File: config.mk
export PLATFORM = ihp-sg13g2
export DESIGN_NAME = ram_loader
export DESIGN_NICKNAME = d
export VERILOG_FILES = /design/src/rtl/ram_loader.sv
export SDC_FILE = /design/constraint.sdc
export NUM_CORES = 1
export LEC_CHECK = 0
export ABC_AREA = 1
export BUFFER_PORTS_ARGS = -buffer_cell sg13g2_buf_2
export CAP_MARGIN = 15
export CORE_ASPECT_RATIO = 1.1
export CORE_MARGIN = 20
export CORE_UTILIZATION = 59
export CTS_BUF_LIST = sg13g2_buf_8
export CTS_CLUSTER_DIAMETER = 40
export DETAILED_ROUTE_END_ITERATION = 10
export GPL_TIMING_DRIVEN = 0
export HOLD_SLACK_MARGIN = 0.1
export PLACE_DENSITY_LB_ADDON = 0.08
export RECOVER_POWER = 25
export SLEW_MARGIN = 20
export SYNTH_ARGS = -nofsm -noshare
export SYNTH_HDL_FRONTEND = slang
export SYNTH_SLANG_ARGS = --single-unit
File: constraint.sdc
create_clock -name clk -period 1.55 [get_ports clk]
set_input_delay 0.3875 -clock clk [delete_from_list [all_inputs] [get_ports clk]]
set_output_delay 0.3875 -clock clk [all_outputs]
set_load 0.005 [all_outputs]
File: src/rtl/ram_loader.sv
// Streams a length-prefixed, checksummed byte packet into an 8-bit-addressed RAM.
// Define RAM_LOADER_VERIFY_EN to add a readback pass that re-sums RAM before reporting done.
module ram_loader #(
  parameter int unsigned TIMEOUT_CYCLES = 1024
) (
  input  logic       clk,
  input  logic       rst_n,
  input  logic       start,
  input  logic       in_valid,
  input  logic [7:0] in_data,
  output logic       in_ready,
  output logic       ram_we,
  output logic       ram_cs,
  output logic [7:0] ram_addr,
  output logic [7:0] ram_wdata,
  input  logic [7:0] ram_rdata,
  output logic       busy,
  output logic       done,
  output logic       error,
  output logic       cpu_halt
);

  localparam int unsigned StallW = $clog2(TIMEOUT_CYCLES + 1);
  localparam logic [StallW-1:0] StallMax = StallW'(TIMEOUT_CYCLES - 1);

  typedef enum logic [2:0] {
    StIdle,
    StLen,
    StData,
    StCsum,
`ifdef RAM_LOADER_VERIFY_EN
    StVerify,
`endif
    StDone,
    StErr
  } state_e;

  state_e            state_q, state_d;
  logic [8:0]        cnt_q, cnt_d;
  logic [8:0]        len_q, len_d;
  logic [7:0]        csum_q, csum_d;
  logic [StallW-1:0] stall_q, stall_d;
  logic              we_q, we_d;
  logic [7:0]        addr_q, addr_d;
  logic [7:0]        wdata_q, wdata_d;
  logic              xfer;
  logic              verifying;

`ifdef RAM_LOADER_VERIFY_EN
  logic [7:0] vsum_q, vsum_d;
  assign verifying = (state_q == StVerify);
`else
  logic unused_rdata;
  assign unused_rdata = ^ram_rdata;
  assign verifying = 1'b0;
`endif

  assign in_ready = (state_q == StLen) || (state_q == StData) || (state_q == StCsum);
  assign xfer     = in_ready && in_valid;

  always_comb begin
    state_d = state_q;
    cnt_d   = cnt_q;
    len_d   = len_q;
    csum_d  = csum_q;
    stall_d = stall_q;
    we_d    = 1'b0;
    addr_d  = addr_q;
    wdata_d = wdata_q;
`ifdef RAM_LOADER_VERIFY_EN
    vsum_d  = vsum_q;
`endif
    unique case (state_q)
      StIdle, StDone, StErr: begin
        if (start) begin
          state_d = StLen;
          cnt_d   = 9'd0;
          csum_d  = 8'd0;
          stall_d = '0;
          addr_d  = 8'd0;
        end
      end
      StLen, StData, StCsum: begin
        if (xfer) begin
          stall_d = '0;
          if (state_q == StLen) begin
            // A zero length byte encodes a full 256-byte payload.
            len_d   = {in_data == 8'd0, in_data};
            cnt_d   = 9'd0;
            state_d = StData;
          end else if (state_q == StData) begin
            we_d    = 1'b1;
            addr_d  = cnt_q[7:0];
            wdata_d = in_data;
            csum_d  = csum_q + in_data;
            cnt_d   = cnt_q + 9'd1;
            if (cnt_q == len_q - 9'd1) state_d = StCsum;
          end else if (in_data == csum_q) begin
`ifdef RAM_LOADER_VERIFY_EN
            state_d = StVerify;
            addr_d  = 8'd0;
            cnt_d   = 9'd0;
            vsum_d  = 8'd0;
`else
            state_d = StDone;
`endif
          end else begin
            state_d = StErr;
          end
        end else if (stall_q == StallMax) begin
          state_d = StErr;
        end else begin
          stall_d = stall_q + 1'b1;
        end
      end
`ifdef RAM_LOADER_VERIFY_EN
      StVerify: begin
        vsum_d = vsum_q + ram_rdata;
        addr_d = addr_q + 8'd1;
        cnt_d  = cnt_q + 9'd1;
        if (cnt_q == len_q - 9'd1) state_d = (vsum_d == csum_q) ? StDone : StErr;
      end
`endif
      default: state_d = StIdle;
    endcase
  end

  always_ff @(posedge clk) begin
    if (!rst_n) begin
      state_q <= StIdle;
      cnt_q   <= 9'd0;
      len_q   <= 9'd0;
      csum_q  <= 8'd0;
      stall_q <= '0;
      we_q    <= 1'b0;
      addr_q  <= 8'd0;
      wdata_q <= 8'd0;
`ifdef RAM_LOADER_VERIFY_EN
      vsum_q  <= 8'd0;
`endif
    end else begin
      state_q <= state_d;
      cnt_q   <= cnt_d;
      len_q   <= len_d;
      csum_q  <= csum_d;
      stall_q <= stall_d;
      we_q    <= we_d;
      addr_q  <= addr_d;
      wdata_q <= wdata_d;
`ifdef RAM_LOADER_VERIFY_EN
      vsum_q  <= vsum_d;
`endif
    end
  end

  assign ram_we    = we_q;
  assign ram_cs    = we_q || verifying;
  assign ram_addr  = addr_q;
  assign ram_wdata = wdata_q;
  assign busy      = in_ready || verifying;
  assign done      = (state_q == StDone);
  assign error     = (state_q == StErr);
  assign cpu_halt  = (state_q != StDone);

endmodule

==> metrics.txt, run 1 <==
Synth cell types=32; top-area cell type share of the netlist area=approximately half; CTS tree=built; Final Cycle Share=99.8%; RSZ-0062 raised after global routing=yes; Filler Cell Count=~380; status=finished, violations left; share of layout cells above drive strength 1=between 10% and 20%; critical path fanouts, max=3; placed insts=around 470; DRT antenna net count=0; Nets=568; Detail Placement HPWL=between 8 and 9 mm; failing checks=max-fanout violations; Initial Util=slightly above 60%; # hold bufs at CTS=0; drt pass-1 iters=4; Clock Sinks=57; CTS Buf Count=17; register area=around 2800 um2; post-layout util=roughly four fifths; worst vdd ir=slightly above 0.006 V; Slew headroom=91.5%; Pins Over Slew Limit=0; Layout Cells excl Fill=553; reg2reg path depth=15; port bufs=34; Pwr Density=~600 nW/um2; Die H=~140 um; Yosys reg bits=between 50 and 60; # setup viols final=0; Setup crit start kind=flop; yosys warns=1; # IOs=43; Tapcells=0; area of the core=a little over 9000 um2; area of the multi-input gates=around 2500 um2; Die ar.=18800 um2; Worst R2R Setup Slack=~0.0037 ns; most common cell after layout, fill and taps aside=buf_1; CP required=1.65 ns; leakage power=between 150 and 200 nW; mean post-synth cell area=~15 um2; crit path time final=1.55 ns; r2r endpoint=stall_q[8]; max-fanout violation count=1; largest net degree at the start of global routing=17; die width=roughly 130 um; GR Overflow Total=0; DRT iter0 DRCs=243; worst-skew pair later-pin latency=between 0.2 and 0.25 ns; Mapped Area=about 5600 um2; global-route wire length before repair=around 17 mm; vias in the first global route=between 2000 and 3000; CP Capture Type=flop; Design Area, Final=7380 um2; DRC violations left=0; total wire length=approximately 12 mm; H-tree depth=4; crit path launch=stall_q[0]; area added between synthesis and finish=32.3%; Setup crit end=stall_q[8]; Mapped Cells=around 370; most frequent cells in the layout=buf_1, tiehi, a21oi_1, dfrbpq_1, nand2_1; Seq/Total Area, Yosys=around half; slowest stage delay, CP=0.19 ns; Max Fclk=0.647 GHz; antenna cells=0; GRT Total Usage=under 10%; gpl congestion=around 0.50; clk buf depth=2; worst-margin pin slew=0.213 ns; critical-path cell list=nand2_2 > nor2b_2 > nand2_2 > nor2_2 > nand2_2 > nor2_2 > nand2_2 > buf_1 > buf_1 > buf_1 > buf_1 > buf_1 > buf_1 > o21ai_1 > and3_1; Hold/Removal Path Class=flop to flop; Main synth FF type=dfrbpq_1; max_cap viols=0; CP Data Arrival Time=1.64 ns; root buffer cell=buf_8; placed instance area=roughly 6400 um2; synth top area cells=dfrbpq_1, a21oi_1, nand2_1, o21ai_1, nor2_1; CP max-delay cell=dfrbpq_2; Synth area leader=dfrbpq_1; final hold vios=0; initial antenna violation count=0; worst r2r src=stall_q[0]; most frequent CP cell=buf_1; critical setup path kind=flop to flop; wire per inst=~22 um; Via density=between 5 and 6; clock-pin slew on the worst setup and hold paths=0.03 ns; total number of vias=3107; Final Skew=0.00255 ns; num rows=26
[sequential cells by signal, indices dropped and copies added (netlist names)]
signal and count:
state_q 3, csum_q 8, ram_addr 8, len_q 9, ram_we 1, ram_wdata 8
cnt_q 9, stall_q 11
[layout make-up]
type / instances / area share [%]
Clock buffer: 17 / 5.44
Sequential cell: 57 / 38.0
Inverter: 39 / 3.12
Buffer: 13 / 1.72
Multi-Input combinational cell: 259 / 34.0
Tie cell: 57 / 5.61
Timing Repair Buffer: 104 / 11.6
Clock inverter: 7 / 0.516
[where the power goes]
group | switching, mW | internal (mW) | total, mW
registers | 0.0612 | 2.14 | 2.20
logic | 0.590 | 0.416 | 1.01
clock network | 0.442 | 0.808 | 1.25
[kinds of logic after synthesis]
| logic type | count (synthesis) | share of synthesized area [%] |
|---|---|---|
| AND/OR/NAND/NOR | 142 | 22.4 |
| AO/OA/AOI/OAI | 98 | 16.4 |
| flip-flops | 57 | 50.1 |
| buffers and inverters | 52 | 6.05 |
| XOR/XNOR | 19 | 4.95 |
| other | 1 | 0.130 |
[worst min path at each step]
| stage | endpoint | start | slack (ns) | depth (start not counted) |
|---|---|---|---|---|
| after CTS | stall_q[10] | stall_q[10] | 0.29 | 2 |
| after global placement | stall_q[10] | stall_q[10] | 0.28 | 2 |
| after global routing | stall_q[10] | stall_q[10] | 0.32 | 2 |
| final | stall_q[10] | stall_q[10] | 0.30 | 2 |
| after detailed placement | stall_q[10] | stall_q[10] | 0.28 | 2 |
| after floorplan | stall_q[10] | stall_q[10] | 0.26 | 2 |
[timing repair]
action	CTS	global route
cloned	0	0
endpoints found under the setup margin	29	36
gates resized for setup	15	29
setup buffers	3	56
pin swaps	2	24
[per-layer routing]
metal | vias up | global-route usage (%) | part of all wire [%] | wire length (um)
Metal1 | 1579 | - | - | -
Metal4 | 2 | 0.205 | 9.9 | 1210
Metal3 | 153 | 11.0 | 35 | 4240
Metal2 | 1373 | 23.4 | 55 | 6760
Metal5 | - | 0 | 0.15 | 18
[Yosys cell counts, types with 4 or more instances]
cell / number
inv_1: 37
nor2_2: 11
buf_1: 11
a22oi_1: 9
a21oi_1: 53
nor2_1: 32
xor2_1: 7
nand3_1: 9
nand2_2: 8
xnor2_1: 12
dfrbpq_1: 57
nand3b_1: 4
o21ai_1: 34
nor2b_1: 4
nand2_1: 44
nor3_1: 13
[worst max-delay path, delay by kind of cell, from the launching register on]
family	cells	cell delay (ns)
flip-flops	1	0.19
buffers and inverters	6	0.44
AND/OR/NAND/NOR	8	0.69
AO/OA/AOI/OAI	1	0.10
[per-stage QoR]
stage                     power, mW  setup TNS [ns]  worst slack (ns)  hold slack (ns)
after floorplan                2.77               0             0.155            0.264
final                          4.46               0           0.00368            0.302
after CTS                      4.28               0           0.00557            0.289
after global placement         2.95          -0.115           -0.0884            0.275
after detailed placement       3.00           -3.48            -0.248            0.282
after global routing           4.63          -0.877            -0.102            0.319
(Power assumes the default switching activity.)
==> run 2: changes to the inputs <==
--- a/config.mk
+++ b/config.mk
@@ -5,14 +5,13 @@
 export SDC_FILE = /design/constraint.sdc
 export NUM_CORES = 1
 export LEC_CHECK = 0
-export ABC_AREA = 1
 export BUFFER_PORTS_ARGS = -buffer_cell sg13g2_buf_2
 export CAP_MARGIN = 15
 export CORE_ASPECT_RATIO = 1.1
 export CORE_MARGIN = 20
-export CORE_UTILIZATION = 59
+export CORE_UTILIZATION = 61
 export CTS_BUF_LIST = sg13g2_buf_8
-export CTS_CLUSTER_DIAMETER = 40
+export CTS_CLUSTER_DIAMETER = 100
 export DETAILED_ROUTE_END_ITERATION = 10
 export GPL_TIMING_DRIVEN = 0
 export HOLD_SLACK_MARGIN = 0.1
==> run 2 against run 1 <==
  * The run still ends with max-fanout violations unresolved
  * Combinational power rose by 9.9%
  * Total power rose by 1.6%
  * Sequential power fell by 2%
  * Non-clock buffer count fell by 9
  * Setup slack improved by 0.028 ns
  * Design area rose by 9.5%
  * Die area rose by 11%
  * Clock-buffer cell count did not move
  * Clock skew rose by 0.0018 ns
  * Highest routed layer is now Metal4
==> metrics.txt, run 2 <==
critical setup path kind=input pin to flop (was flop to flop); Initial Util=63.4% (was 61.6%); CP Data Arrival Time=1.60 ns (was 1.64 ns); GR Overflow Total=0 (unchanged); most frequent cells in the layout=buf_1, dfrbpq_1, tiehi, nor2_1, o21ai_1 (was buf_1, tiehi, a21oi_1, dfrbpq_1, nand2_1); Final Cycle Share=98.0% (was 99.8%); num rows=28 (was 26); most common cell after layout, fill and taps aside=buf_1 (unchanged); biggest regs=stall_q (11), cnt_q (9), len_q (9) (unchanged); CTS tree=built (unchanged); Top reg by flops=stall_q (unchanged); synth top area cells=dfrbpq_1, nor2_1, o21ai_1, a21oi_1, buf_8 (was dfrbpq_1, a21oi_1, nand2_1, o21ai_1, nor2_1); # IOs=43 (unchanged); total number of vias=3535 (was 3107); Seq/Total Area, Yosys=42.1% (was 50.1%); Final Skew=0.00430 ns (was 0.00255 ns); Slew headroom=88.6% (was 91.5%); Synth area leader=dfrbpq_1 (unchanged); DR WL Metal3=5.56 mm (was 4.24 mm); gpl congestion=0.492 (was 0.496); DRT iter0 DRCs=272 (was 243); worst-skew pair later-pin latency=0.22 ns (about the same); Max Fclk=0.658 GHz (was 0.647 GHz); Detail Placement HPWL=10.4 mm (was 8.41 mm); crit path time final=1.52 ns (was 1.55 ns); Metal2 WL=7.25 mm (was 6.76 mm); critical-path cell list=buf_8 > buf_4 > a22oi_1 > buf_2 > or4_2 > nand3_1 > o21ai_1 > buf_1 > a221oi_1 > nor2_1 > o21ai_1 (was nand2_2 > nor2b_2 > nand2_2 > nor2_2 > nand2_2 > nor2_2 > nand2_2 > buf_1 > buf_1 > buf_1 > buf_1 > buf_1 > buf_1 > o21ai_1 > and3_1); CTS Buf Count=17 (unchanged); leakage power=191 nW (was 151 nW); worst-margin pin slew=0.286 ns (was 0.213 ns); drt pass-1 iters=5 (was 4); mean post-synth cell area=15.0 um2 (was 15.1 um2); global-route wire length before repair=21.3 mm (was 17.2 mm); Nets=603 (was 568); GRT Total Usage=9.19% (was 8.23%); antenna cells=0 (unchanged); CP bufs+invs=4 (was 6); DRT antenna net count=0 (unchanged); most frequent CP cell=o21ai_1 (was buf_1); initial antenna violation count=0 (unchanged); clock-pin slew on the worst setup and hold paths=0.03 ns (about the same); Layout Cells excl Fill=588 (was 553); Yosys reg bits=57 (unchanged); Top delay family on crit path=compound AO/OA/AOI/OAI gates (was simple AND/OR/NAND/NOR gates); Via density=6.01 (was 5.62); Hold/Removal Path Class=flop to flop (unchanged); DRC violations left=0 (unchanged); post-layout total power=4.53 mW (was 4.46 mW); total wire length=13.5 mm (was 12.2 mm); status=finished, violations left (unchanged); Setup crit start kind=input pin (was flop); Die ar.=20800 um2 (was 18800 um2); Mapped Cells=444 (was 369); largest net degree at the start of global routing=17 (unchanged); Tapcells=0 (unchanged); most instantiated cells after synthesis=dfrbpq_1, nor2_1, o21ai_1 (was dfrbpq_1, a21oi_1, nand2_1); wire per inst=23.0 um (was 22.1 um); CP required=1.63 ns (was 1.65 ns); yosys warns=1 (unchanged); # setup viols final=0 (unchanged); Synth cell types=36 (was 32); placed insts=553 (was 471); max-fanout violation count=1 (unchanged); worst vdd ir=0.00401 V (was 0.00620 V); Mapped Area=6640 um2 (was 5580 um2); Pwr Density=560 nW/um2 (was 604 nW/um2); die width=139 um (was 133 um); post-layout util=77.2% (was 81.5%); CP Capture Type=flop (unchanged); slowest stage delay, CP=0.23 ns (was 0.19 ns); vias in the first global route=3360 (was 2711); Main synth FF type=dfrbpq_1 (unchanged); Clock Sinks=57 (unchanged); max_cap viols=0 (unchanged); Die H=149 um (was 142 um); critical path fanouts, max=8 (was 3); share of layout cells above drive strength 1=14.3% (was 18.3%); root buffer cell=buf_8 (unchanged); Pins Over Slew Limit=0 (unchanged); final hold vios=0 (unchanged); failing checks=max-fanout violations (unchanged); H-tree depth=4 (unchanged); CP max-delay cell=or4_2 (was dfrbpq_2); top-area cell type share of the netlist area=42.1% (was 50.1%); port bufs=30 (was 34); clk buf depth=2 (unchanged); Metal4 routed WL=708 um (was 1.21 mm); max reg flops=11 (unchanged); setup TNS=0 ns (unchanged); area added between synthesis and finish=21.7% (was 32.3%); area of the core=10500 um2 (was 9060 um2)
==> run 2: cell type report <==
cell class,count,area [um2]
multi-input cells,322,3280
flip-flops and latches,57,2790
fillers,503,2380
repair buffers,65,550
plain buffers,43,494
tie cells,57,414
clock buffers,17,401
inverters,20,112
clock inverters,7,38.1
==> run 2: cell families (layout without fill, tap and decap cells) <==
kind of cell / Yosys count / count (layout) / share of synthesized area (%)
AOI/OAI and AO/OA: 103 / 103 / 15.7
xor gates and xnor gates: 24 / 24 / 5.25
buffers and inverters: 64 / 152 / 9.18
DFF: 57 / 57 / 42.1
muxes: 9 / 9 / 2.46
other: 1 / 57 / 0.109
and+or+nand+nor: 186 / 186 / 25.2
==> run 2: per-stage QoR <==
stage | setup slack, ns | area [um2] | hold slack, ns
2_1_floorplan | 0.0556 | 7050 | 0.270
3_3_place_gp | -0.131 | 7320 | 0.280
3_5_place_dp | -0.335 | 7480 | 0.293
5_1_grt | -0.00199 | 8080 | 0.316
4_1_cts | 0.00552 | 7990 | 0.301
6_report | 0.0314 | 8080 | 0.295
==> run 2: path summary, 6_finish.rpt <==
path / from / to / slack (ns) / depth (start not counted)
max reg2reg: csum_q[2] / csum_q[5] / 0.08 / 9
min reg2reg: ram_wdata[2] / ram_wdata[2] / 0.30 / 2
min: ram_wdata[2] / ram_wdata[2] / 0.30 / 2
max: in_data[1] / csum_q[6] / 0.03 / 11
==> run 2: repair_timing <==
action                                 CTS  global route
endpoints found under the hold margin    0             0
hold buffers                             0             0
setup endpoints to repair               20            40
setup buffers                            6             6
resized for setup                        9            21
pin swaps                                3             7
==> run 2: worst register-to-register path, delay by kind of cell, from the launching register on <==
kind            cells  stage delay, ns
buf+inv             2            0.19
compound gates      2            0.30
xor+xnor            1            0.16
simple gates        3            0.33
flops               1            0.18
mux                 1            0.20
==> run 2: where the power goes <==
part | total [mW] | switching, mW | internal [mW]
Clock | 1.25 | 0.445 | 0.809
Combinational | 1.11 | 0.638 | 0.473
Sequential | 2.16 | 0.0393 | 2.12
Total | 4.53 | 1.12 | 3.40
==> run 2: routing by layer <==
layer	up-vias	global-route usage (%)	part of all wire [%]
Metal1	1803	-	-
Metal2	1577	25.1	54
Metal3	155	13.3	41
Metal4	0	0	5.2
Metal5	-	0	0
